The PDK used here is IHP SG13G2 with a modified .lib file: the timing, capacitance and power values were changed, while the .lef, .gds and wire RC files are unchanged. All results below are for the modified .lib, and differ from what the original PDK gives.

$ cat config.mk
export PLATFORM = ihp-sg13g2
export DESIGN_NAME = z80fi_insn_capture
export DESIGN_NICKNAME = d
export VERILOG_FILES = /design/src/rtl/z80fi_insn_capture.sv
export SDC_FILE = /design/constraint.sdc
export NUM_CORES = 1
export LEC_CHECK = 0
export ABC_CLOCK_PERIOD_IN_PS = 1000
export CORE_MARGIN = 20
export CORE_UTILIZATION = 55
export DETAILED_ROUTE_END_ITERATION = 8
export DONT_BUFFER_PORTS = 1
export GPL_TIMING_DRIVEN = 0
export LIB_FILES = /design/modified/sg13g2_stdcell_typ_1p20V_25C.lib
export PLACE_DENSITY = 0.74
export SKIP_LAST_GASP = 1
export SYNTH_ARGS = -nofsm -noshare
export SYNTH_HDL_FRONTEND = slang
export SYNTH_SLANG_ARGS = --single-unit
$ cat constraint.sdc
create_clock -name clk -period 1 [get_ports clk]
set_input_delay 0.25 -clock clk [delete_from_list [all_inputs] [get_ports clk]]
set_output_delay 0.25 -clock clk [all_outputs]
set_load 0.01 [all_outputs]
$ cat src/rtl/z80fi_insn_capture.sv
// Collects per-instruction trace (bytes, M-cycle types/T-counts, first data read, regs) and
// publishes it as a registered record for one clk after the next insn_start; never stalls the CPU.
module z80fi_insn_capture #(
    parameter int TCYC_W = 4
) (
    input  logic              clk,
    input  logic              reset,
    input  logic              insn_start,
    input  logic              mcycle_start,
    input  logic [2:0]        mcycle_type,
    input  logic              fetch_valid,
    input  logic [7:0]        fetch_byte,
    input  logic              mem_rd_valid,
    input  logic [15:0]       mem_raddr,
    input  logic [7:0]        mem_rdata,
    input  logic [15:0]       cpu_ip,
    input  logic [7:0]        cpu_f,
    input  logic [15:0]       cpu_ix,
    input  logic [15:0]       cpu_iy,
    output logic              z80fi_valid,
    output logic [31:0]       z80fi_insn,
    output logic [2:0]        z80fi_insn_len,
    output logic [15:0]       z80fi_bus_raddr,
    output logic [7:0]        z80fi_bus_rdata,
    output logic [15:0]       z80fi_reg_ip_in,
    output logic [7:0]        z80fi_reg_f_in,
    output logic [15:0]       z80fi_reg_ix_in,
    output logic [15:0]       z80fi_reg_iy_in,
    output logic [15:0]       z80fi_reg_ip_out,
    output logic [7:0]        z80fi_reg_f_out,
    output logic [2:0]        z80fi_mcycle_type1,
    output logic [2:0]        z80fi_mcycle_type2,
    output logic [2:0]        z80fi_mcycle_type3,
    output logic [2:0]        z80fi_mcycle_type4,
    output logic [2:0]        z80fi_mcycle_type5,
    output logic [2:0]        z80fi_mcycle_type6,
    output logic [TCYC_W-1:0] z80fi_tcycles1,
    output logic [TCYC_W-1:0] z80fi_tcycles2,
    output logic [TCYC_W-1:0] z80fi_tcycles3,
    output logic [TCYC_W-1:0] z80fi_tcycles4,
    output logic [TCYC_W-1:0] z80fi_tcycles5,
    output logic              z80fi_overflow
);

    localparam logic [2:0]        CYCLE_NONE = 3'd0;
    localparam logic [TCYC_W-1:0] TCYC_MAX   = '1;
    localparam logic [TCYC_W-1:0] TCYC_ONE   = TCYC_W'(1);

    typedef enum logic {IDLE, ACTIVE} state_t;
    state_t state, state_nx;

    logic retire, open_new, track;

    logic [31:0]       acc_insn;
    logic [2:0]        acc_len;
    logic [2:0]        acc_type [6];
    logic [TCYC_W-1:0] acc_tcyc [5];
    logic [TCYC_W-1:0] fin_tcyc [5];
    logic [2:0]        mc_idx;
    logic [TCYC_W-1:0] tcnt;
    logic [15:0]       acc_raddr;
    logic [7:0]        acc_rdata;
    logic              rd_seen;
    logic              acc_ovf;
    logic [15:0]       sh_ip, sh_ix, sh_iy;
    logic [7:0]        sh_f;
    logic [2:0]        out_type [6];
    logic [TCYC_W-1:0] out_tcyc [5];

    always_ff @(posedge clk) begin
        if (reset) state <= IDLE;
        else       state <= state_nx;
    end

    always_comb begin
        state_nx = state;
        retire   = 1'b0;
        open_new = 1'b0;
        track    = 1'b0;
        case (state)
            IDLE: begin
                if (insn_start) begin
                    open_new = 1'b1;
                    state_nx = ACTIVE;
                end
            end
            ACTIVE: begin
                track    = !insn_start;
                retire   = insn_start;
                open_new = insn_start;
            end
            default: state_nx = IDLE;
        endcase
    end

    // T-counts as they would stand if the running M-cycle ended this clk
    always_comb begin
        for (int i = 0; i < 5; i++)
            fin_tcyc[i] = (mc_idx == 3'(i + 1)) ? tcnt : acc_tcyc[i];
    end

    always_ff @(posedge clk) begin
        if (reset) begin
            z80fi_valid      <= 1'b0;
            z80fi_insn       <= '0;
            z80fi_insn_len   <= '0;
            z80fi_bus_raddr  <= '0;
            z80fi_bus_rdata  <= '0;
            z80fi_reg_ip_in  <= '0;
            z80fi_reg_f_in   <= '0;
            z80fi_reg_ix_in  <= '0;
            z80fi_reg_iy_in  <= '0;
            z80fi_reg_ip_out <= '0;
            z80fi_reg_f_out  <= '0;
            z80fi_overflow   <= 1'b0;
            for (int i = 0; i < 6; i++) begin
                out_type[i] <= CYCLE_NONE;
                acc_type[i] <= CYCLE_NONE;
            end
            for (int i = 0; i < 5; i++) begin
                out_tcyc[i] <= '0;
                acc_tcyc[i] <= '0;
            end
            acc_insn  <= '0;
            acc_len   <= '0;
            mc_idx    <= '0;
            tcnt      <= '0;
            acc_raddr <= '0;
            acc_rdata <= '0;
            rd_seen   <= 1'b0;
            acc_ovf   <= 1'b0;
            sh_ip     <= '0;
            sh_f      <= '0;
            sh_ix     <= '0;
            sh_iy     <= '0;
        end else begin
            z80fi_valid <= retire;
            if (retire) begin
                z80fi_insn       <= acc_insn;
                z80fi_insn_len   <= acc_len;
                z80fi_bus_raddr  <= acc_raddr;
                z80fi_bus_rdata  <= acc_rdata;
                z80fi_reg_ip_in  <= sh_ip;
                z80fi_reg_f_in   <= sh_f;
                z80fi_reg_ix_in  <= sh_ix;
                z80fi_reg_iy_in  <= sh_iy;
                z80fi_reg_ip_out <= cpu_ip;
                z80fi_reg_f_out  <= cpu_f;
                z80fi_overflow   <= acc_ovf;
                for (int i = 0; i < 6; i++) out_type[i] <= acc_type[i];
                for (int i = 0; i < 5; i++) out_tcyc[i] <= fin_tcyc[i];
            end

            // Anything seen on the insn_start clk belongs to the instruction being opened
            if (open_new) begin
                sh_ip     <= cpu_ip;
                sh_f      <= cpu_f;
                sh_ix     <= cpu_ix;
                sh_iy     <= cpu_iy;
                acc_insn  <= fetch_valid ? {24'd0, fetch_byte} : 32'd0;
                acc_len   <= {2'b00, fetch_valid};
                acc_type[0] <= mcycle_type;
                for (int i = 1; i < 6; i++) acc_type[i] <= CYCLE_NONE;
                for (int i = 0; i < 5; i++) acc_tcyc[i] <= '0;
                mc_idx    <= 3'd1;
                tcnt      <= TCYC_ONE;
                rd_seen   <= mem_rd_valid;
                acc_raddr <= mem_rd_valid ? mem_raddr : 16'd0;
                acc_rdata <= mem_rd_valid ? mem_rdata : 8'd0;
                acc_ovf   <= 1'b0;
            end else if (track) begin
                if (fetch_valid) begin
                    if (acc_len[2]) begin
                        acc_ovf <= 1'b1;
                    end else begin
                        acc_insn[{acc_len[1:0], 3'b000} +: 8] <= fetch_byte;
                        acc_len <= acc_len + 3'd1;
                    end
                end
                if (mem_rd_valid && !rd_seen) begin
                    rd_seen   <= 1'b1;
                    acc_raddr <= mem_raddr;
                    acc_rdata <= mem_rdata;
                end
                if (mcycle_start) begin
                    for (int i = 0; i < 5; i++) acc_tcyc[i] <= fin_tcyc[i];
                    for (int i = 1; i < 6; i++)
                        if (mc_idx == 3'(i)) acc_type[i] <= mcycle_type;
                    if (mc_idx >= 3'd6) acc_ovf <= 1'b1;
                    if (mc_idx != 3'd7) mc_idx <= mc_idx + 3'd1;
                    tcnt <= TCYC_ONE;
                end else if (tcnt != TCYC_MAX) begin
                    tcnt <= tcnt + TCYC_ONE;
                end
            end
        end
    end

    assign z80fi_mcycle_type1 = out_type[0];
    assign z80fi_mcycle_type2 = out_type[1];
    assign z80fi_mcycle_type3 = out_type[2];
    assign z80fi_mcycle_type4 = out_type[3];
    assign z80fi_mcycle_type5 = out_type[4];
    assign z80fi_mcycle_type6 = out_type[5];
    assign z80fi_tcycles1     = out_tcyc[0];
    assign z80fi_tcycles2     = out_tcyc[1];
    assign z80fi_tcycles3     = out_tcyc[2];
    assign z80fi_tcycles4     = out_tcyc[3];
    assign z80fi_tcycles5     = out_tcyc[4];

endmodule

$ cat ihp-sg13g2_excerpts/config.mk
# Some lines of ihp-sg13g2/config.mk
# A value set with ?= is a default, which the design's own settings replace.
export DONT_USE_CELLS += \
sg13g2_lgcp_1 \
sg13g2_sighold \
sg13g2_slgcp_1 \
sg13g2_dfrbp_2
export MIN_ROUTING_LAYER    ?= Metal2
export MAX_ROUTING_LAYER    ?= Metal5
$ cat ihp-sg13g2_excerpts/tech.lef
# Some lines of ihp-sg13g2/lef/sg13g2_tech.lef
LAYER Metal2
  TYPE ROUTING ;
  DIRECTION VERTICAL ;
  PITCH 0.48 ;
  WIDTH 0.20 ;
END Metal2
LAYER Metal3
  TYPE ROUTING ;
  DIRECTION HORIZONTAL ;
  PITCH 0.42 ;
  WIDTH 0.20 ;
END Metal3
LAYER Metal4
  TYPE ROUTING ;
  DIRECTION VERTICAL ;
  PITCH 0.48 ;
  WIDTH 0.20 ;
END Metal4
LAYER Metal5
  TYPE ROUTING ;
  DIRECTION HORIZONTAL ;
  PITCH 0.42 ;
  WIDTH 0.20 ;
END Metal5
# Some lines of ihp-sg13g2/lef/sg13g2_stdcell.lef
SITE CoreSite
  CLASS CORE ;
  SIZE 0.48 BY 3.78 ;
END CoreSite
$ cat ihp-sg13g2_excerpts/setRC.tcl
# Some lines of ihp-sg13g2/setRC.tcl
# kohm/um and pF/um, for estimates until the routed wires are extracted.
set_layer_rc -layer Metal2 -resistance 2.53519E-03 -capacitance 1.69121E-04
set_layer_rc -layer Metal3 -resistance 1.54329E-03 -capacitance 1.82832E-04
set_layer_rc -layer Metal4 -resistance 6.31424E-04 -capacitance 1.66454E-04
set_layer_rc -layer Metal5 -resistance 6.84051E-04 -capacitance 8.57431E-05
set_wire_rc -signal -resistance 2.07259E-03 -capacitance 1.73072E-04
set_wire_rc -clock -resistance 2.48603E-03 -capacitance 1.44812E-04
$ cat ihp-sg13g2_excerpts/modified/cells.lib
/* modified .lib (not the original values) */
/* An excerpt, not the whole library; the values are the modified ones that the flow read. Cells:
   for some kinds of gate, the type with the most total area after synthesis of run 1. It also
   covers part of the worst setup path after synthesis of run 1. Delay tables are given for some
   arcs of that path, cut to the rows and columns near its slews and loads. The other tables are
   samples, cut to their first index points. Everything else is left out. */
/* /design/modified/sg13g2_stdcell_typ_1p20V_25C.lib (modified) */
library (sg13g2_stdcell_typ_1p20V_25C) {
  delay_model : table_lookup;
  capacitive_load_unit (1,pf);
  leakage_power_unit : "1pW";
  time_unit : "1ns";
  voltage_unit : "1V";
  nom_voltage : 1.2;
  power_lut_template (POWER_7x7ds1) {
    variable_1 : input_transition_time;
    variable_2 : total_output_net_capacitance;
  }
  lu_table_template (TIMING_DELAY_7x7ds1) {
    variable_1 : input_net_transition;
    variable_2 : total_output_net_capacitance;
  }
  power_lut_template (passive_POWER_7x1ds1) {
    variable_1 : input_transition_time;
  }
  cell (sg13g2_a21oi_1) {
    area : 9.072;
    cell_leakage_power : 147.675;
    pin (Y) {
      direction : "output";
      function : "!((A1*A2)+B1)";
      max_capacitance : 0.3;
      timing () {
        related_pin : "A1";
        timing_sense : negative_unate;
        timing_type : combinational;
        cell_rise (TIMING_DELAY_7x7ds1) {
          index_1 ("0.0186, 0.0966, 0.174");
          index_2 ("0.001, 0.0234");
          values ( \
            "0.0440956, 0.167981", \
            "0.0682889, 0.198492", \
            "0.0815324, 0.224145" \
          );
        }
      }
      internal_power () {
        related_pin : "B1";
        rise_power (POWER_7x7ds1) {
          index_1 ("0.0186, 0.0966, 0.174");
          index_2 ("0.001, 0.0234, 0.039");
          values ( \
            "0.00260164, 0.00312072, 0.00307284", \
            "0.00253268, 0.00283201, 0.00288773", \
            "0.00271133, 0.0027432, 0.00281223" \
          );
        }
      }
    }
    pin (A1) {
      direction : "input";
      capacitance : 0.00259197;
      rise_capacitance : 0.00256789;
      fall_capacitance : 0.00261605;
    }
    pin (A2) {
      direction : "input";
      capacitance : 0.00262256;
      rise_capacitance : 0.00266241;
      fall_capacitance : 0.00258272;
    }
    pin (B1) {
      direction : "input";
      capacitance : 0.00247533;
      rise_capacitance : 0.00253597;
      fall_capacitance : 0.0024147;
    }
  }
  cell (sg13g2_and2_1) {
    area : 9.072;
    cell_leakage_power : 141.738;
    pin (X) {
      direction : "output";
      function : "(A*B)";
      max_capacitance : 0.3;
      timing () {
        related_pin : "A";
        timing_sense : positive_unate;
        timing_type : combinational;
        cell_rise (TIMING_DELAY_7x7ds1) {
          index_1 ("0.0186, 0.0966, 0.174");
          index_2 ("0.001, 0.0234, 0.039");
          values ( \
            "0.0623196, 0.126977, 0.168058", \
            "0.092578, 0.15815, 0.19916", \
            "0.112434, 0.178783, 0.220005" \
          );
        }
      }
    }
    pin (A) {
      direction : "input";
      capacitance : 0.00221203;
      rise_capacitance : 0.0022136;
      fall_capacitance : 0.00221044;
    }
    pin (B) {
      direction : "input";
      capacitance : 0.00220642;
      rise_capacitance : 0.00225286;
      fall_capacitance : 0.00215998;
    }
  }
  cell (sg13g2_buf_4) {
    area : 14.5152;
    pin (X) {
      direction : "output";
      function : "A";
      max_capacitance : 1.2;
      timing () {
        related_pin : "A";
        timing_sense : positive_unate;
        timing_type : combinational;
        cell_rise (TIMING_DELAY_7x7ds1) {
          index_1 ("0.0186, 0.0966, 0.174");
          index_2 ("0.001, 0.0936, 0.156");
          values ( \
            "0.0736972, 0.152331, 0.198114", \
            "0.117064, 0.196928, 0.242473", \
            "0.147752, 0.230187, 0.275556" \
          );
        }
      }
    }
    pin (A) {
      direction : "input";
      capacitance : 0.003443;
      rise_capacitance : 0.00358906;
      fall_capacitance : 0.00329695;
    }
  }
  cell (sg13g2_buf_8) {
    area : 23.5872;
    cell_leakage_power : 748.105;
    pin (X) {
      direction : "output";
      function : "A";
      max_capacitance : 2.4;
      timing () {
        related_pin : "A";
        timing_sense : positive_unate;
        timing_type : combinational;
        cell_rise (TIMING_DELAY_7x7ds1) {
          index_1 ("0.0186, 0.0966");
          index_2 ("0.001, 0.1872, 0.312");
          values ( \
            "0.0581052, 0.133859, 0.179481", \
            "0.0974256, 0.174403, 0.21987" \
          );
        }
        cell_fall (TIMING_DELAY_7x7ds1) {
          index_1 ("0.0186, 0.0966, 0.174");
          index_2 ("0.001, 0.1872");
          values ( \
            "0.0655624, 0.133727", \
            "0.104206, 0.173629", \
            "0.129934, 0.201608" \
          );
        }
      }
    }
    pin (A) {
      direction : "input";
      capacitance : 0.00796618;
      rise_capacitance : 0.00809923;
      fall_capacitance : 0.00783313;
    }
  }
  cell (sg13g2_dfrbpq_1) {
    area : 48.9888;
    cell_leakage_power : 827.036;
    pin (Q) {
      direction : "output";
      function : "IQ";
      max_capacitance : 0.3;
      timing () {
        related_pin : "CLK";
        timing_sense : non_unate;
        timing_type : rising_edge;
        cell_rise (TIMING_DELAY_7x7ds1) {
          index_1 ("0.0186, 0.0966, 0.174");
          index_2 ("0.001, 0.0234, 0.039");
          values ( \
            "0.129739, 0.183891, 0.219844", \
            "0.160923, 0.215553, 0.251601", \
            "0.182228, 0.236757, 0.272797" \
          );
        }
      }
    }
    pin (CLK) {
      direction : "input";
      capacitance : 0.00238192;
      rise_capacitance : 0.00255364;
      fall_capacitance : 0.00218159;
      internal_power () {
        rise_power (passive_POWER_7x1ds1) {
          index_1 ("0.0186, 0.0966, 0.174");
          values ( \
            "0.0145818, 0.0140719, 0.0141067" \
          );
        }
      }
    }
    pin (D) {
      direction : "input";
      capacitance : 0.00122087;
      rise_capacitance : 0.0012122;
      fall_capacitance : 0.00122956;
    }
    pin (RESET_B) {
      direction : "input";
      capacitance : 0.00437453;
      rise_capacitance : 0.00438307;
      fall_capacitance : 0.00436741;
    }
    ff (IQ,IQN) {
      clear : "RESET_B'";
      clocked_on : "CLK";
      next_state : "D";
    }
  }
  cell (sg13g2_inv_1) {
    area : 5.4432;
    cell_leakage_power : 114.666;
    pin (Y) {
      direction : "output";
      function : "!(A)";
      max_capacitance : 0.3;
      timing () {
        related_pin : "A";
        timing_sense : negative_unate;
        timing_type : combinational;
        cell_rise (TIMING_DELAY_7x7ds1) {
          index_1 ("0.0186, 0.0966, 0.174");
          index_2 ("0.001, 0.0234");
          values ( \
            "0.0141896, 0.0585789", \
            "0.027485, 0.0878915", \
            "0.0341269, 0.111111" \
          );
        }
      }
    }
    pin (A) {
      direction : "input";
      capacitance : 0.00260938;
      rise_capacitance : 0.00265647;
      fall_capacitance : 0.0025623;
    }
  }
  cell (sg13g2_mux2_1) {
    area : 18.144;
    cell_leakage_power : 391.679;
    pin (X) {
      direction : "output";
      function : "(!S*A0)+(S*A1)";
      max_capacitance : 0.3;
      timing () {
        related_pin : "A0";
        timing_sense : positive_unate;
        timing_type : combinational;
        cell_rise (TIMING_DELAY_7x7ds1) {
          index_1 ("0.0186, 0.0966");
          index_2 ("0.001, 0.0234, 0.039");
          values ( \
            "0.0482127, 0.0913093, 0.118398", \
            "0.0698852, 0.113185, 0.140333" \
          );
        }
      }
    }
    pin (A0) {
      direction : "input";
      capacitance : 0.00222444;
      rise_capacitance : 0.00225841;
      fall_capacitance : 0.00219046;
    }
    pin (A1) {
      direction : "input";
      capacitance : 0.00230769;
      rise_capacitance : 0.00234152;
      fall_capacitance : 0.00227386;
    }
    pin (S) {
      direction : "input";
      capacitance : 0.00404025;
      rise_capacitance : 0.00407727;
      fall_capacitance : 0.00400322;
    }
  }
  cell (sg13g2_nand2_1) {
    area : 7.2576;
    cell_leakage_power : 144.617;
    pin (Y) {
      direction : "output";
      function : "!(A*B)";
      max_capacitance : 0.3;
      timing () {
        related_pin : "A";
        timing_sense : negative_unate;
        timing_type : combinational;
        cell_rise (TIMING_DELAY_7x7ds1) {
          index_1 ("0.0186, 0.0966");
          index_2 ("0.001, 0.0234");
          values ( \
            "0.0172657, 0.0660138", \
            "0.0332163, 0.0984299" \
          );
        }
      }
      internal_power () {
        related_pin : "B";
        rise_power (POWER_7x7ds1) {
          index_1 ("0.0186, 0.0966");
          index_2 ("0.001, 0.0234, 0.039");
          values ( \
            "0.00187979, 0.00202197, 0.00199818", \
            "0.00173278, 0.00189078, 0.00189579" \
          );
        }
      }
    }
    pin (A) {
      direction : "input";
      capacitance : 0.00196243;
      rise_capacitance : 0.0019908;
      fall_capacitance : 0.00193407;
    }
    pin (B) {
      direction : "input";
      capacitance : 0.00202512;
      rise_capacitance : 0.0021053;
      fall_capacitance : 0.00194494;
    }
  }
  cell (sg13g2_nor2_1) {
    area : 7.2576;
    cell_leakage_power : 160.042;
    pin (Y) {
      direction : "output";
      function : "!(A+B)";
      max_capacitance : 0.3;
    }
    pin (A) {
      direction : "input";
      capacitance : 0.00279743;
      rise_capacitance : 0.00277121;
      fall_capacitance : 0.00282365;
    }
    pin (B) {
      direction : "input";
      capacitance : 0.00268554;
      rise_capacitance : 0.00275335;
      fall_capacitance : 0.00261771;
    }
  }
  cell (sg13g2_nor4_1) {
    area : 10.8864;
    pin (Y) {
      direction : "output";
      function : "!(A+B+C+D)";
      max_capacitance : 0.3;
      timing () {
        related_pin : "B";
        timing_sense : negative_unate;
        timing_type : combinational;
        cell_rise (TIMING_DELAY_7x7ds1) {
          index_1 ("0.0186, 0.0966");
          index_2 ("0.001, 0.0234, 0.039");
          values ( \
            "0.0932173, 0.317365, 0.471289", \
            "0.114269, 0.33945, 0.493876" \
          );
        }
      }
    }
    pin (A) {
      direction : "input";
      capacitance : 0.00274781;
      rise_capacitance : 0.00271621;
      fall_capacitance : 0.0027794;
    }
    pin (B) {
      direction : "input";
      capacitance : 0.00276276;
      rise_capacitance : 0.00275436;
      fall_capacitance : 0.00277115;
    }
    pin (C) {
      direction : "input";
      capacitance : 0.00273454;
      rise_capacitance : 0.00274728;
      fall_capacitance : 0.0027218;
    }
    pin (D) {
      direction : "input";
      capacitance : 0.00260598;
      rise_capacitance : 0.0026905;
      fall_capacitance : 0.00252147;
    }
  }
  cell (sg13g2_o21ai_1) {
    area : 9.072;
    cell_leakage_power : 143.103;
    pin (Y) {
      direction : "output";
      function : "!((A1+A2)*B1)";
      max_capacitance : 0.3;
      timing () {
        related_pin : "A1";
        timing_sense : negative_unate;
        timing_type : combinational;
        cell_rise (TIMING_DELAY_7x7ds1) {
          index_1 ("0.0186, 0.0966");
          index_2 ("0.001, 0.0234");
          values ( \
            "0.0641678, 0.214682", \
            "0.0915344, 0.245791" \
          );
        }
      }
    }
    pin (A1) {
      direction : "input";
      capacitance : 0.0023938;
      rise_capacitance : 0.00245957;
      fall_capacitance : 0.00232803;
    }
    pin (A2) {
      direction : "input";
      capacitance : 0.00237183;
      rise_capacitance : 0.00250455;
      fall_capacitance : 0.0022391;
    }
    pin (B1) {
      direction : "input";
      capacitance : 0.00227884;
      rise_capacitance : 0.00234273;
      fall_capacitance : 0.00221494;
    }
  }
  cell (sg13g2_or2_1) {
    area : 9.072;
    cell_leakage_power : 233.237;
    pin (X) {
      direction : "output";
      function : "(A+B)";
      max_capacitance : 0.3;
      timing () {
        related_pin : "A";
        timing_sense : positive_unate;
        timing_type : combinational;
        cell_rise (TIMING_DELAY_7x7ds1) {
          index_1 ("0.0186, 0.0966");
          index_2 ("0.001, 0.0234");
          values ( \
            "0.054112, 0.117447", \
            "0.0897892, 0.153627" \
          );
        }
      }
    }
    pin (A) {
      direction : "input";
      capacitance : 0.00212313;
      rise_capacitance : 0.002115;
      fall_capacitance : 0.00213124;
    }
    pin (B) {
      direction : "input";
      capacitance : 0.00197552;
      rise_capacitance : 0.00202011;
      fall_capacitance : 0.00193093;
    }
  }
  cell (sg13g2_tiehi) {
    area : 7.2576;
    cell_leakage_power : 76.6473;
    pin (L_HI) {
      direction : "output";
      function : "1";
    }
  }
}
Results with the modified .lib:
* Cells and area after synthesis of run 1, for the excerpt's cell types
** Instances and area
- dfrbpq_1 :: count 342, area of all instances 16754.2 sq um
- nand2_1 :: count 453, area of all instances 3287.7 sq um
- a21oi_1 :: count 231, area of all instances 2095.6 sq um
- buf_8 :: count 28, area of all instances 660.4 sq um
- o21ai_1 :: count 63, area of all instances 571.5 sq um
- nor2_1 :: count 57, area of all instances 413.7 sq um
- buf_4 :: count 21, area of all instances 304.8 sq um
- mux2_1 :: count 16, area of all instances 290.3 sq um
- inv_1 :: count 41, area of all instances 223.2 sq um
- and2_1 :: count 7, area of all instances 63.5 sq um
- nor4_1 :: count 5, area of all instances 54.4 sq um
- or2_1 :: count 2, area of all instances 18.1 sq um
- tiehi :: count 1, area of all instances 7.3 sq um
- other types (18) :: count 227, area of all instances 2152.8 sq um
- all cells :: count 1494, area of all instances 26897.6 sq um

* Cell delays on the worst setup path before layout of run 1
No wires, ideal clock.
** Launch
- Path kind :: input -> register
- Input arrival :: 0.2500 ns
** Arcs
- buf_8 :: pins A to X, edges fall to fall, slew at the input 0.0000 ns, fanout 3, load 0.0203 pF, arc delay 0.0634 ns
- buf_16 :: pins A to X, edges fall to fall, slew at the input 0.0235 ns, fanout 10, load 0.0273 pF, arc delay 0.0729 ns
- nand2_1 :: pins A to Y, edges fall to rise, slew at the input 0.0221 ns, fanout 1, load 0.0036 pF, arc delay 0.0237 ns
- buf_4 :: pins A to X, edges rise to rise, slew at the input 0.0222 ns, fanout 3, load 0.0243 pF, arc delay 0.0955 ns
- buf_8 :: pins A to X, edges rise to rise, slew at the input 0.0430 ns, fanout 10, load 0.0326 pF, arc delay 0.0833 ns
- buf_8 :: pins A to X, edges rise to rise, slew at the input 0.0319 ns, fanout 10, load 0.0230 pF, arc delay 0.0738 ns
- nor3_1 :: pins B to Y, edges rise to fall, slew at the input 0.0266 ns, fanout 1, load 0.0028 pF, arc delay 0.0288 ns
- nor4_1 :: pins B to Y, edges fall to rise, slew at the input 0.0358 ns, fanout 1, load 0.0012 pF, arc delay 0.1000 ns
** At the end point
- Arrival time :: 0.7914 ns
- Data required time :: 0.8898 ns
- Slack :: 0.0983 ns

Results with the modified .lib:
==> impl_metrics.py, run 1 <==
metrics = {
    "run_status": {
        "status": "finished, final reports clean",
    },
    "critical_path": {
        "worst_ep_required_time_ns": 1.22,
        "reg2reg_from": "state",
        "worstPathMaxFanout": 8,
        "crit_type": "reg2reg",
        "cp-start-kind": "flop",
        "reg2reg_depth": 10,
        "regToRegEndpoint": "z80fi_bus_raddr[11]",
        "rrSetupSlack_ns": 0.008,
        "crit_path_start": "state",
        "arrival_ns": 1.21,
        "crit_path_end_kind": "flop",
    },
    "floorplanning": {
        "row_count": 57,
        "initial_core_util_pct": 56.5,
        "die_y_um": 261,
        "die_x_um": 261,
        "nWellTaps": 0,
        "core_um2": 47600,
        "io_pins": 276,
        "dieArea_um2": 68200,
    },
    "cells_and_area": {
        "nFillCells": 1874,
        "antennaDiodeCount": 0,
        "area_delta_synth_final_pct": 33.3,
        "final_cell_mix": "nand2_1, tiehi, dfrbpq_1",
        "fin_nets": 2185,
        "layout-drive-gt1-share_pct": 16.8,
        "multiInputGateArea_um2": 8800,
        "final_common_cell": "nand2_1",
        "seq_area_um2": 16800,
        "instances_no_fill": 2092,
        "fin_util_pct": 75.4,
    },
    "clock_network": {
        "cts_tree": "built",
        "cts_buffers": 52,
        "clockRootBuffer": "buf_8",
        "clk_pin_slew_ns": 0.03,
        "clkLatencyLatePin_ns": 0.33,
        "htree_levels": 3,
        "cts_max_path_buffers": 3,
        "cts_sinks": 342,
    },
    "pwr": {
        "swShare_pct": 12.8,
        "power_frac_seq_pct": 67.0,
        "power_frac_comb_pct": 4.4,
        "p_leak_nw": 1380,
        "p_sw_mw": 4.80,
        "powerDensity_nw_per_um2": 1050,
        "p_int_mw": 32.8,
        "power_frac_clock_pct": 28.6,
        "vdd_drop_max_mv": 26.0,
    },
    "sta": {
        "fmax_mhz": 1010,
        "slew_headroom_pct": 90.0,
        "whs_ns": 0.0206,
        "drv_fanout": 0,
        "tns_ns": 0,
        "setup_viol": 0,
        "slew_viol_final": 0,
        "rsz0062_at_grt": "yes",
        "fin_skew_ns": 0.00929,
        "worstMarginPinSlew_ns": 0.251,
        "postLayoutSetupSlackWorst_ns": 0.00822,
        "min_period_ns": 0.992,
        "fin_crit_sh_pct": 99.2,
        "hold_viol_final": 0,
    },
    "synth": {
        "synth_comb_area_leader": "simple AND/OR/NAND/NOR gates",
        "synthTopCellsByArea": "dfrbpq_1, nand2_1, a21oi_1",
        "synthMuxAreaShare_pct": 1.08,
        "synth_top_area_share_pct": 62.3,
        "synth-seq-cells": 342,
        "synth_area_per_cell_um2": 18.0,
        "synthSimpleGateAreaFrac_pct": 18.2,
        "syn_area_um2": 26900,
        "yosys.area_share.xor_xnor_pct": 0,
        "synth_warnings": 1,
        "syn_inst": 1494,
        "post-synth-top-area-cell": "dfrbpq_1",
        "synth.yosys.seq_area_share_pct": 62.3,
        "synth_cell_type_count": 31,
        "synth_compound_area_share_pct": 11.4,
    },
    "run": {
        "drv_cap": 0,
    },
    "worst_hold_path": {
        "hold_path_end": "sh_ip[11]",
        "hp-start": "cpu_ip[11]",
        "hold_path_class": "in2reg",
        "hold_depth": 2,
    },
    "route": {
        "dr.first_iter.drc_count": 657,
        "route.vias.total": 12200,
        "dr.pass1.iters": 5,
        "wl_per_cell_um": 31.5,
        "wl_mm": 65.9,
        "wl_metal3_mm": 27.6,
        "drc": 0,
        "metal2_length_mm": 35.8,
        "ant_nets": 0,
        "avgViaCountPerCell": 5.82,
        "routed.top_layer": "Metal5",
        "wl_metal4_mm": 2.37,
    },
    "grt": {
        "antenna_found_initial": 1,
        "grt_max_degree": 9,
        "grt_first_pass_wirelength_mm": 94.4,
        "grt_use_total_pct": 12.1,
        "grt_pass1_vias": 12000,
        "grt_overflow": 0,
    },
    "placed_design": {
        "routabilityCongestion": 0.558,
        "io_buffers": 0,
        "place.detailed.instances": 1941,
        "pre_cts_ws_ns": -0.884,
        "hpwl_mm": 49.4,
    },
}
==> through the flow <==
stage          area (um2)  total power, mW
5_1_grt             35900             38.2
4_1_cts             34200             37.3
3_5_place_dp        30100             26.5
3_3_place_gp        29400             26.4
6_report            35900             37.6
2_1_floorplan       29400             26.1
==> flip-flops by register name (all words and copies together), names as in the netlist, 16 cells and up <==
name and cells:
acc_insn 32, acc_raddr 16, acc_tcyc 20, acc_type 18, out_tcyc 20, out_type 18, sh_ip 16, sh_ix 16
sh_iy 16, z80fi_bus_raddr 16, z80fi_insn 32, z80fi_reg_ip_in 16, z80fi_reg_ip_out 16, z80fi_reg_ix_in 16, z80fi_reg_iy_in 16
==> cell usage after synthesis (all sizes together) <==
library cell and number:
nor3 24, or4 1, or2 2, a21o 9, tiehi 1, nand2 453, nand3b 3, inv 41
nor4 5, nand2b 4, nand3 65, dfrbpq 342, a22oi 24, nor2 58, or3 1, o21ai 63
nor2b 6, buf 129, mux2 16, a21oi 232, and2 7, nand4 7, a221oi 1
==> layer usage <==
| metal | vias to the layer above | GRT usage, % |
|---|---|---|
| Metal3 | 358 | 18.3 |
| Metal2 | 5722 | 30.9 |
| Metal1 | 6085 | - |
| Metal5 | - | 0.121 |
| Metal4 | 11 | 0.278 |
==> final cells by class <==
type                       instances  share of cell area [%]
buffer                           122                    5.46
clock buffer                      57                    6.66
inverter                          41                   0.627
sequential                       342                    46.7
tie                              342                    6.92
timing repair buffer             206                    9.05
multi-input combinational        981                    24.5
clock inverter                     1                  0.0202
==> critical path: stages (launching register included) <==
cell,delay (ns)
dfrbpq_2,0.16
buf_8,0.08
inv_2,0.03
nor2_2,0.05
buf_8,0.09
buf_16,0.08
buf_16,0.10
buf_16,0.08
buf_2,0.09
nand2_1,0.04
a21oi_1,0.05
==> what timing repair did <==
item	4_1_cts	5_1_grt
hold buffers	58	14
pin swaps	9	30
setup endpoints to repair	324	256
setup buffers	16	12
endpoints found under the hold margin	62	14
gates resized for setup	138	198
==> how the worst max path moves through the flow <==
| stage | endpoint | slack (ns) | cells after the start |
|---|---|---|---|
| floorplan | out_tcyc[0][14] | 0.1 | 8 |
| global route | acc_type[1][1] | -0.06 | 8 |
| global placement | z80fi_insn[6] | -0.12 | 4 |
| CTS | out_type[1][0] | -0.04 | 10 |
| finish | z80fi_bus_raddr[11] | 0.008 | 10 |
| detailed placement | out_type[1][0] | -0.88 | 11 |
==> cell families (layout without fill, tap and decap cells) <==
logic type | Yosys count | after routing
other cells | 1 | 342
compound gates | 329 | 329
simple gates | 636 | 636
mux | 16 | 16
buf+inv | 170 | 427
flops | 342 | 342
==> power by group through the flow <==
stage	Combinational (mW)	Clock [mW]	Sequential (mW)
after floorplan	0.749	0	25.3
after global placement	0.994	0	25.4
after detailed placement	1.12	0	25.4
after CTS	1.40	10.7	25.2
after global routing	1.82	11.2	25.2
final	1.66	10.7	25.2
Note: power is estimated with default switching activity, not from simulation.
==> run 2: changes to the inputs <==
- ABC_AREA: unset -> 1
Results with the modified .lib:
==> run 2 against run 1 <==
Net effect:
- combinational power shrank 21%
- area after synthesis down 0.18%
- total power fell by 1.2%
- critical path type unchanged
- highest routed layer unchanged
- die area fell by 0.15%
- synthesized cell count up 10%
- clock power hardly changed
- maximum frequency grew 3.3%
==> impl_metrics.py, run 2 <==
metrics = {
    "synth": {
        "yosysMostFrequentCell": "nand2_1",
        "synth-seq-cells": 342,
        "synthTopCellsByArea": "dfrbpq_1, nand2_1, o21ai_1",
        "synth.yosys.seq_area_share_pct": 62.4,
        "ys.flop_type": "dfrbpq_1",
        "synth_area_per_cell_um2": 16.3,
        "syn_inst": 1649,
        "synth_top_area_share_pct": 62.4,
        "syn_area_um2": 26800,
        "yosys-top-cells-count": "nand2_1, dfrbpq_1, inv_1",
        "synth_warnings": 1,
        "post-synth-top-area-cell": "dfrbpq_1",
        "synth_cell_type_count": 21,
    },
    "worst_hold_path": {
        "hold_path_class": "in2reg",
        "hold_depth": 2,
    },
    "critical_path": {
        "worstPathMaxFanout": 8,
        "cp-start-kind": "flop",
        "crit_path_end_kind": "flop",
        "worst_ep_required_time_ns": 1.22,
        "reg2reg_depth": 8,
        "crit_type": "reg2reg",
        "arrival_ns": 1.18,
    },
    "sta": {
        "min_period_ns": 0.960,
        "fin_crit_sh_pct": 96.0,
        "fmax_mhz": 1040,
        "rsz0062_at_grt": "yes",
        "postLayoutSetupSlackWorst_ns": 0.0402,
        "fin_skew_ns": 0.00747,
        "hold_viol_final": 0,
        "drv_fanout": 0,
        "whs_ns": 0.0236,
        "worstMarginPinSlew_ns": 0.238,
        "slew_headroom_pct": 90.5,
        "setup_viol": 0,
        "slew_viol_final": 0,
    },
    "cells_and_area": {
        "nFillCells": 2043,
        "antennaDiodeCount": 0,
        "area_delta_synth_final_pct": 28.3,
        "final_cell_mix": "nand2_1, tiehi, dfrbpq_1",
        "finish.instance_area_um2": 34400,
        "layout-drive-gt1-share_pct": 9.12,
        "reg.largest.list": "acc_insn: 32 flops, z80fi_insn: 32 flops",
        "final_common_cell": "nand2_1",
        "fin_nets": 2308,
    },
    "pwr": {
        "p_leak_nw": 1430,
        "vdd_drop_max_mv": 16.9,
        "powerDensity_nw_per_um2": 1080,
    },
    "clock_network": {
        "cts_max_path_buffers": 3,
        "clk_pin_slew_ns": 0.03,
        "cts_sinks": 342,
        "htree_levels": 3,
        "cts_tree": "built",
        "clkLatencyLatePin_ns": 0.33,
        "clockRootBuffer": "buf_8",
        "cts_buffers": 52,
    },
    "grt": {
        "grt_pass1_vias": 11900,
        "grt_first_pass_wirelength_mm": 89.4,
        "grt_overflow": 0,
        "antenna_found_initial": 0,
        "grt_use_total_pct": 11.3,
        "grt_max_degree": 9,
    },
    "placed_design": {
        "routabilityCongestion": 0.571,
        "io_buffers": 0,
        "pre_cts_ws_ns": -1.18,
        "postPlaceCellArea_um2": 29900,
        "hpwl_mm": 45.8,
    },
    "route": {
        "wl_mm": 59.8,
        "avgViaCountPerCell": 5.37,
        "ant_nets": 0,
        "dr.first_iter.drc_count": 656,
        "route.vias.total": 11900,
        "drc": 0,
        "wl_per_cell_um": 27.0,
        "dr.pass1.iters": 4,
    },
    "floorplanning": {
        "die_x_um": 261,
        "core_um2": 47500,
        "row_count": 57,
        "dieArea_um2": 68100,
        "initial_core_util_pct": 56.6,
        "nWellTaps": 0,
        "die_y_um": 261,
        "io_pins": 276,
    },
    "run_status": {
        "status": "finished, final reports clean",
    },
    "run": {
        "drv_cap": 0,
    },
}
==> run 2: critical path: stages, from the launching register on <==
cell	delay (ns)
dfrbpq_2	0.17
nand2_2	0.08
nor2_2	0.11
buf_8	0.12
buf_16	0.10
buf_2	0.10
buf_4	0.11
nand2_1	0.04
o21ai_1	0.03
==> run 2: worst paths after layout <==
path	endpoint	from	slack, ns
setup reg to reg	z80fi_insn[30]	state	0.04
hold / removal	sh_f[4]	cpu_f[4]	0.02
hold reg to reg	z80fi_reg_iy_in[1]	sh_iy[1]	0.22
setup / recovery	z80fi_insn[30]	state	0.04
==> run 2: repair_timing <==
item / CTS / global route
pin swaps: 6 / 8
endpoints found under the setup margin: 282 / 228
hold buffers: 71 / 2
resized for setup: 112 / 37
setup buffers: 12 / 0
hold endpoints to repair: 83 / 2
==> run 2: final cells by class <==
class / instances / area, um2 / share of cell area (%)
flip-flops and latches: 342 / 16800 / 48.6
multi-input cells: 879 / 7350 / 21.4
tie cells: 342 / 2480 / 7.21
repair buffers: 170 / 2480 / 7.20
clock buffers: 57 / 2390 / 6.94
inverters: 330 / 1810 / 5.25
plain buffers: 94 / 1170 / 3.39
clock inverters: 1 / 7.26 / 0.0211
==> run 2: cells by family (layout without fill, tap and decap cells) <==
family	Yosys count	count (layout)	share of synthesized area, %
flops	342	342	62.4
buf+inv	427	652	10.3
simple gates	563	563	16.6
other cells	1	342	0.0270
compound gates	316	316	10.7
==> run 2: per-stage QoR <==
stage	power, mW	cells	setup TNS [ns]	util [%]
after floorplan	26.0	1990	0	-
after global placement	26.2	1990	-16.60	61.8
after detailed placement	26.3	2075	-183.82	63.1
after CTS	37.1	2215	-0.000969	72.1
after global routing	37.8	2215	-0.0214	72.6
final	37.1	2215	0	72.6
==> run 2: layer usage <==
layer	GRT usage, %	share of wire [%]	routed length (um)	vias to the layer above
Metal1	-	-	-	6165
Metal4	0.442	4.1	2450	2
Metal5	0	0.022	13	-
Metal2	28.9	54	32100	5406
Metal3	17.0	42	25200	329
==> run 2: power breakdown <==
| part | internal, mW | total [mW] | switching (mW) |
|---|---|---|---|
| Clock | 6.99 | 10.6 | 3.63 |
| Sequential | 25.0 | 25.2 | 0.164 |
| Combinational | 0.578 | 1.31 | 0.733 |
==> run 3: changes to the inputs <==
- CORE_UTILIZATION: 55 -> 50
- PLACE_DENSITY: 0.74 -> 0.68
- RECOVER_POWER: unset -> 50
Results with the modified .lib:
==> run 3 against run 2 <==
Net effect:
- clock power hardly changed
- design area increased by 1.0%
- via count fell by 1.9%
- final cell count barely moved
- maximum frequency down 3.5%
- register-to-register slack worse by 0.03 ns
- sequential power about the same
- core utilization shrank 6.3 points
- critical path depth increased by 4
- total power rose by 0.17%
- worst setup slack lost 0.035 ns
- largest power group unchanged
==> impl_metrics.py, run 3 (synthesized netlist as in run 2, its figures left out) <==
metrics = {
    "route": {
        "wl_per_cell_um": 27.1,
        "wl_mm": 60.0,
        "dr.first_iter.drc_count": 513,
        "route.vias.total": 11700,
        "avgViaCountPerCell": 5.26,
        "dr.pass1.iters": 4,
        "ant_nets": 0,
        "drc": 0,
    },
    "clock_network": {
        "cts_buffers": 52,
        "clkLatencyLatePin_ns": 0.32,
        "htree_levels": 3,
        "clockRootBuffer": "buf_8",
        "cts_sinks": 342,
        "cts_max_path_buffers": 3,
        "cts_tree": "built",
        "clk_pin_slew_ns": 0.03,
    },
    "pwr": {
        "power_frac_comb_pct": 3.7,
        "p_int_mw": 32.7,
        "vdd_drop_max_mv": 21.7,
        "power_frac_clock_pct": 28.5,
        "power_frac_seq_pct": 67.7,
        "p_leak_nw": 1810,
        "powerDensity_nw_per_um2": 1070,
        "power_mw": 37.2,
        "p_sw_mw": 4.54,
        "swShare_pct": 12.2,
    },
    "cells_and_area": {
        "antennaDiodeCount": 0,
        "fin_nets": 2310,
        "area_delta_synth_final_pct": 29.6,
        "reg.largest.list": "acc_insn: 32 flops, z80fi_insn: 32 flops",
        "final_common_cell": "nand2_1",
        "final_cell_mix": "nand2_1, tiehi, dfrbpq_1",
        "layout-drive-gt1-share_pct": 9.56,
    },
    "critical_path": {
        "crit_type": "reg2reg",
        "cp-start-kind": "flop",
        "worst_ep_required_time_ns": 1.23,
        "arrival_ns": 1.22,
        "regToRegEndpoint": "acc_type[2][1]",
        "crit_path_end_kind": "flop",
        "reg2reg_from": "state",
        "worstPathMaxFanout": 8,
        "reg2reg_depth": 12,
        "rrSetupSlack_ns": 0.006,
    },
    "floorplanning": {
        "initial_core_util_pct": 51.2,
        "dieArea_um2": 73800,
        "die_y_um": 272,
        "die_x_um": 272,
        "core_um2": 52500,
        "io_pins": 276,
        "row_count": 60,
        "nWellTaps": 0,
    },
    "sta": {
        "slew_viol_final": 0,
        "fmax_mhz": 1010,
        "min_period_ns": 0.994,
        "hold_viol_final": 0,
        "drv_fanout": 0,
        "slew_headroom_pct": 91.3,
        "fin_crit_sh_pct": 99.4,
        "rsz0062_at_grt": "yes",
        "setup_viol": 0,
        "whs_ns": 0.0239,
        "worstMarginPinSlew_ns": 0.219,
        "postLayoutSetupSlackWorst_ns": 0.00559,
        "fin_skew_ns": 0.00818,
    },
    "grt": {
        "grt_first_pass_wirelength_mm": 87.9,
        "grt_use_total_pct": 10.4,
        "use_metal2_pct": 26.5,
        "grt_overflow": 0,
        "grt_busiest_layer": "Metal2",
        "grt_pass1_vias": 11800,
        "antenna_found_initial": 0,
        "grtUsagemetal3_pct": 16.1,
        "grt_max_degree": 9,
        "use_metal4_pct": 0.0411,
    },
    "worst_hold_path": {
        "hold_path_end": "sh_iy[12]",
        "hp-start": "cpu_iy[12]",
        "hold_depth": 2,
        "hold_path_class": "in2reg",
    },
    "run": {
        "drv_cap": 0,
    },
    "placed_design": {
        "hpwl_mm": 46.2,
        "pre_cts_ws_ns": -1.25,
        "routabilityCongestion": 0.571,
        "io_buffers": 0,
    },
    "run_status": {
        "status": "finished, final reports clean",
    },
}
-- run 3: worst max path at each step --
stage | start | end | slack, ns | depth (start not counted)
finish | state | acc_type[2][1] | 0.006 | 12
global route | state | acc_type[1][1] | -0.05 | 12
CTS | state | z80fi_bus_raddr[14] | -0.05 | 10
detailed placement | insn_start | z80fi_bus_raddr[14] | -1.25 | 12
global placement | reset | z80fi_insn_len[0] | -0.16 | 7
floorplan | insn_start | out_tcyc[0][0] | 0.10 | 8
-- run 3: power by group through the flow --
stage	registers, mW	logic [mW]	clock network [mW]
final	25.2	1.38	10.6
after CTS	25.2	1.22	10.7
after detailed placement	25.4	0.947	0
after global routing	25.2	1.53	11.2
after global placement	25.4	0.837	0
after floorplan	25.3	0.621	0
-- run 3: final cells by class --
class	instances	area [um2]
Sequential cell	342	16800
Inverter	330	1810
Clock buffer	57	2390
Buffer	94	1340
Timing Repair Buffer	172	2630
Multi-Input combinational cell	879	7360
Fill cell	2484	17700
Tie cell	342	2480
Clock inverter	1	7.26
-- run 3: layer usage --
layer	routed length (um)	vias up
Metal1	-	6161
Metal2	33000	5293
Metal3	25700	218
Metal4	1360	0
Metal5	0	-
-- run 3: what timing repair did --
item / 4_1_cts / 5_1_grt
hold endpoints to repair: 70 / 8
setup buffers: 8 / 13
hold buffers: 59 / 8
pin swaps: 5 / 14
resized for setup: 109 / 77
setup endpoints to repair: 288 / 261
-- run 3: critical path, stage by stage (launching register included) --
cell and delay [ns]:
dfrbpq_2 0.17, inv_4 0.03, buf_16 0.07, nor2_2 0.08, nand2_2 0.06, buf_8 0.08, nor2_2 0.09, buf_8 0.11
buf_16 0.08, nand2b_2 0.05, inv_2 0.03, nand2_1 0.03, nand2_1 0.03
-- run 3: through the flow --
stage | cells | setup TNS [ns] | area [um2] | util [%]
4_1_cts | 2199 | -0.442 | 34000 | 64.8
3_3_place_gp | 1990 | -19.40 | 29300 | 55.9
6_report | 2217 | 0 | 34800 | 66.3
2_1_floorplan | 1990 | 0 | 29300 | -
3_5_place_dp | 2075 | -190.31 | 29900 | 57.1
5_1_grt | 2217 | -0.793 | 34800 | 66.3
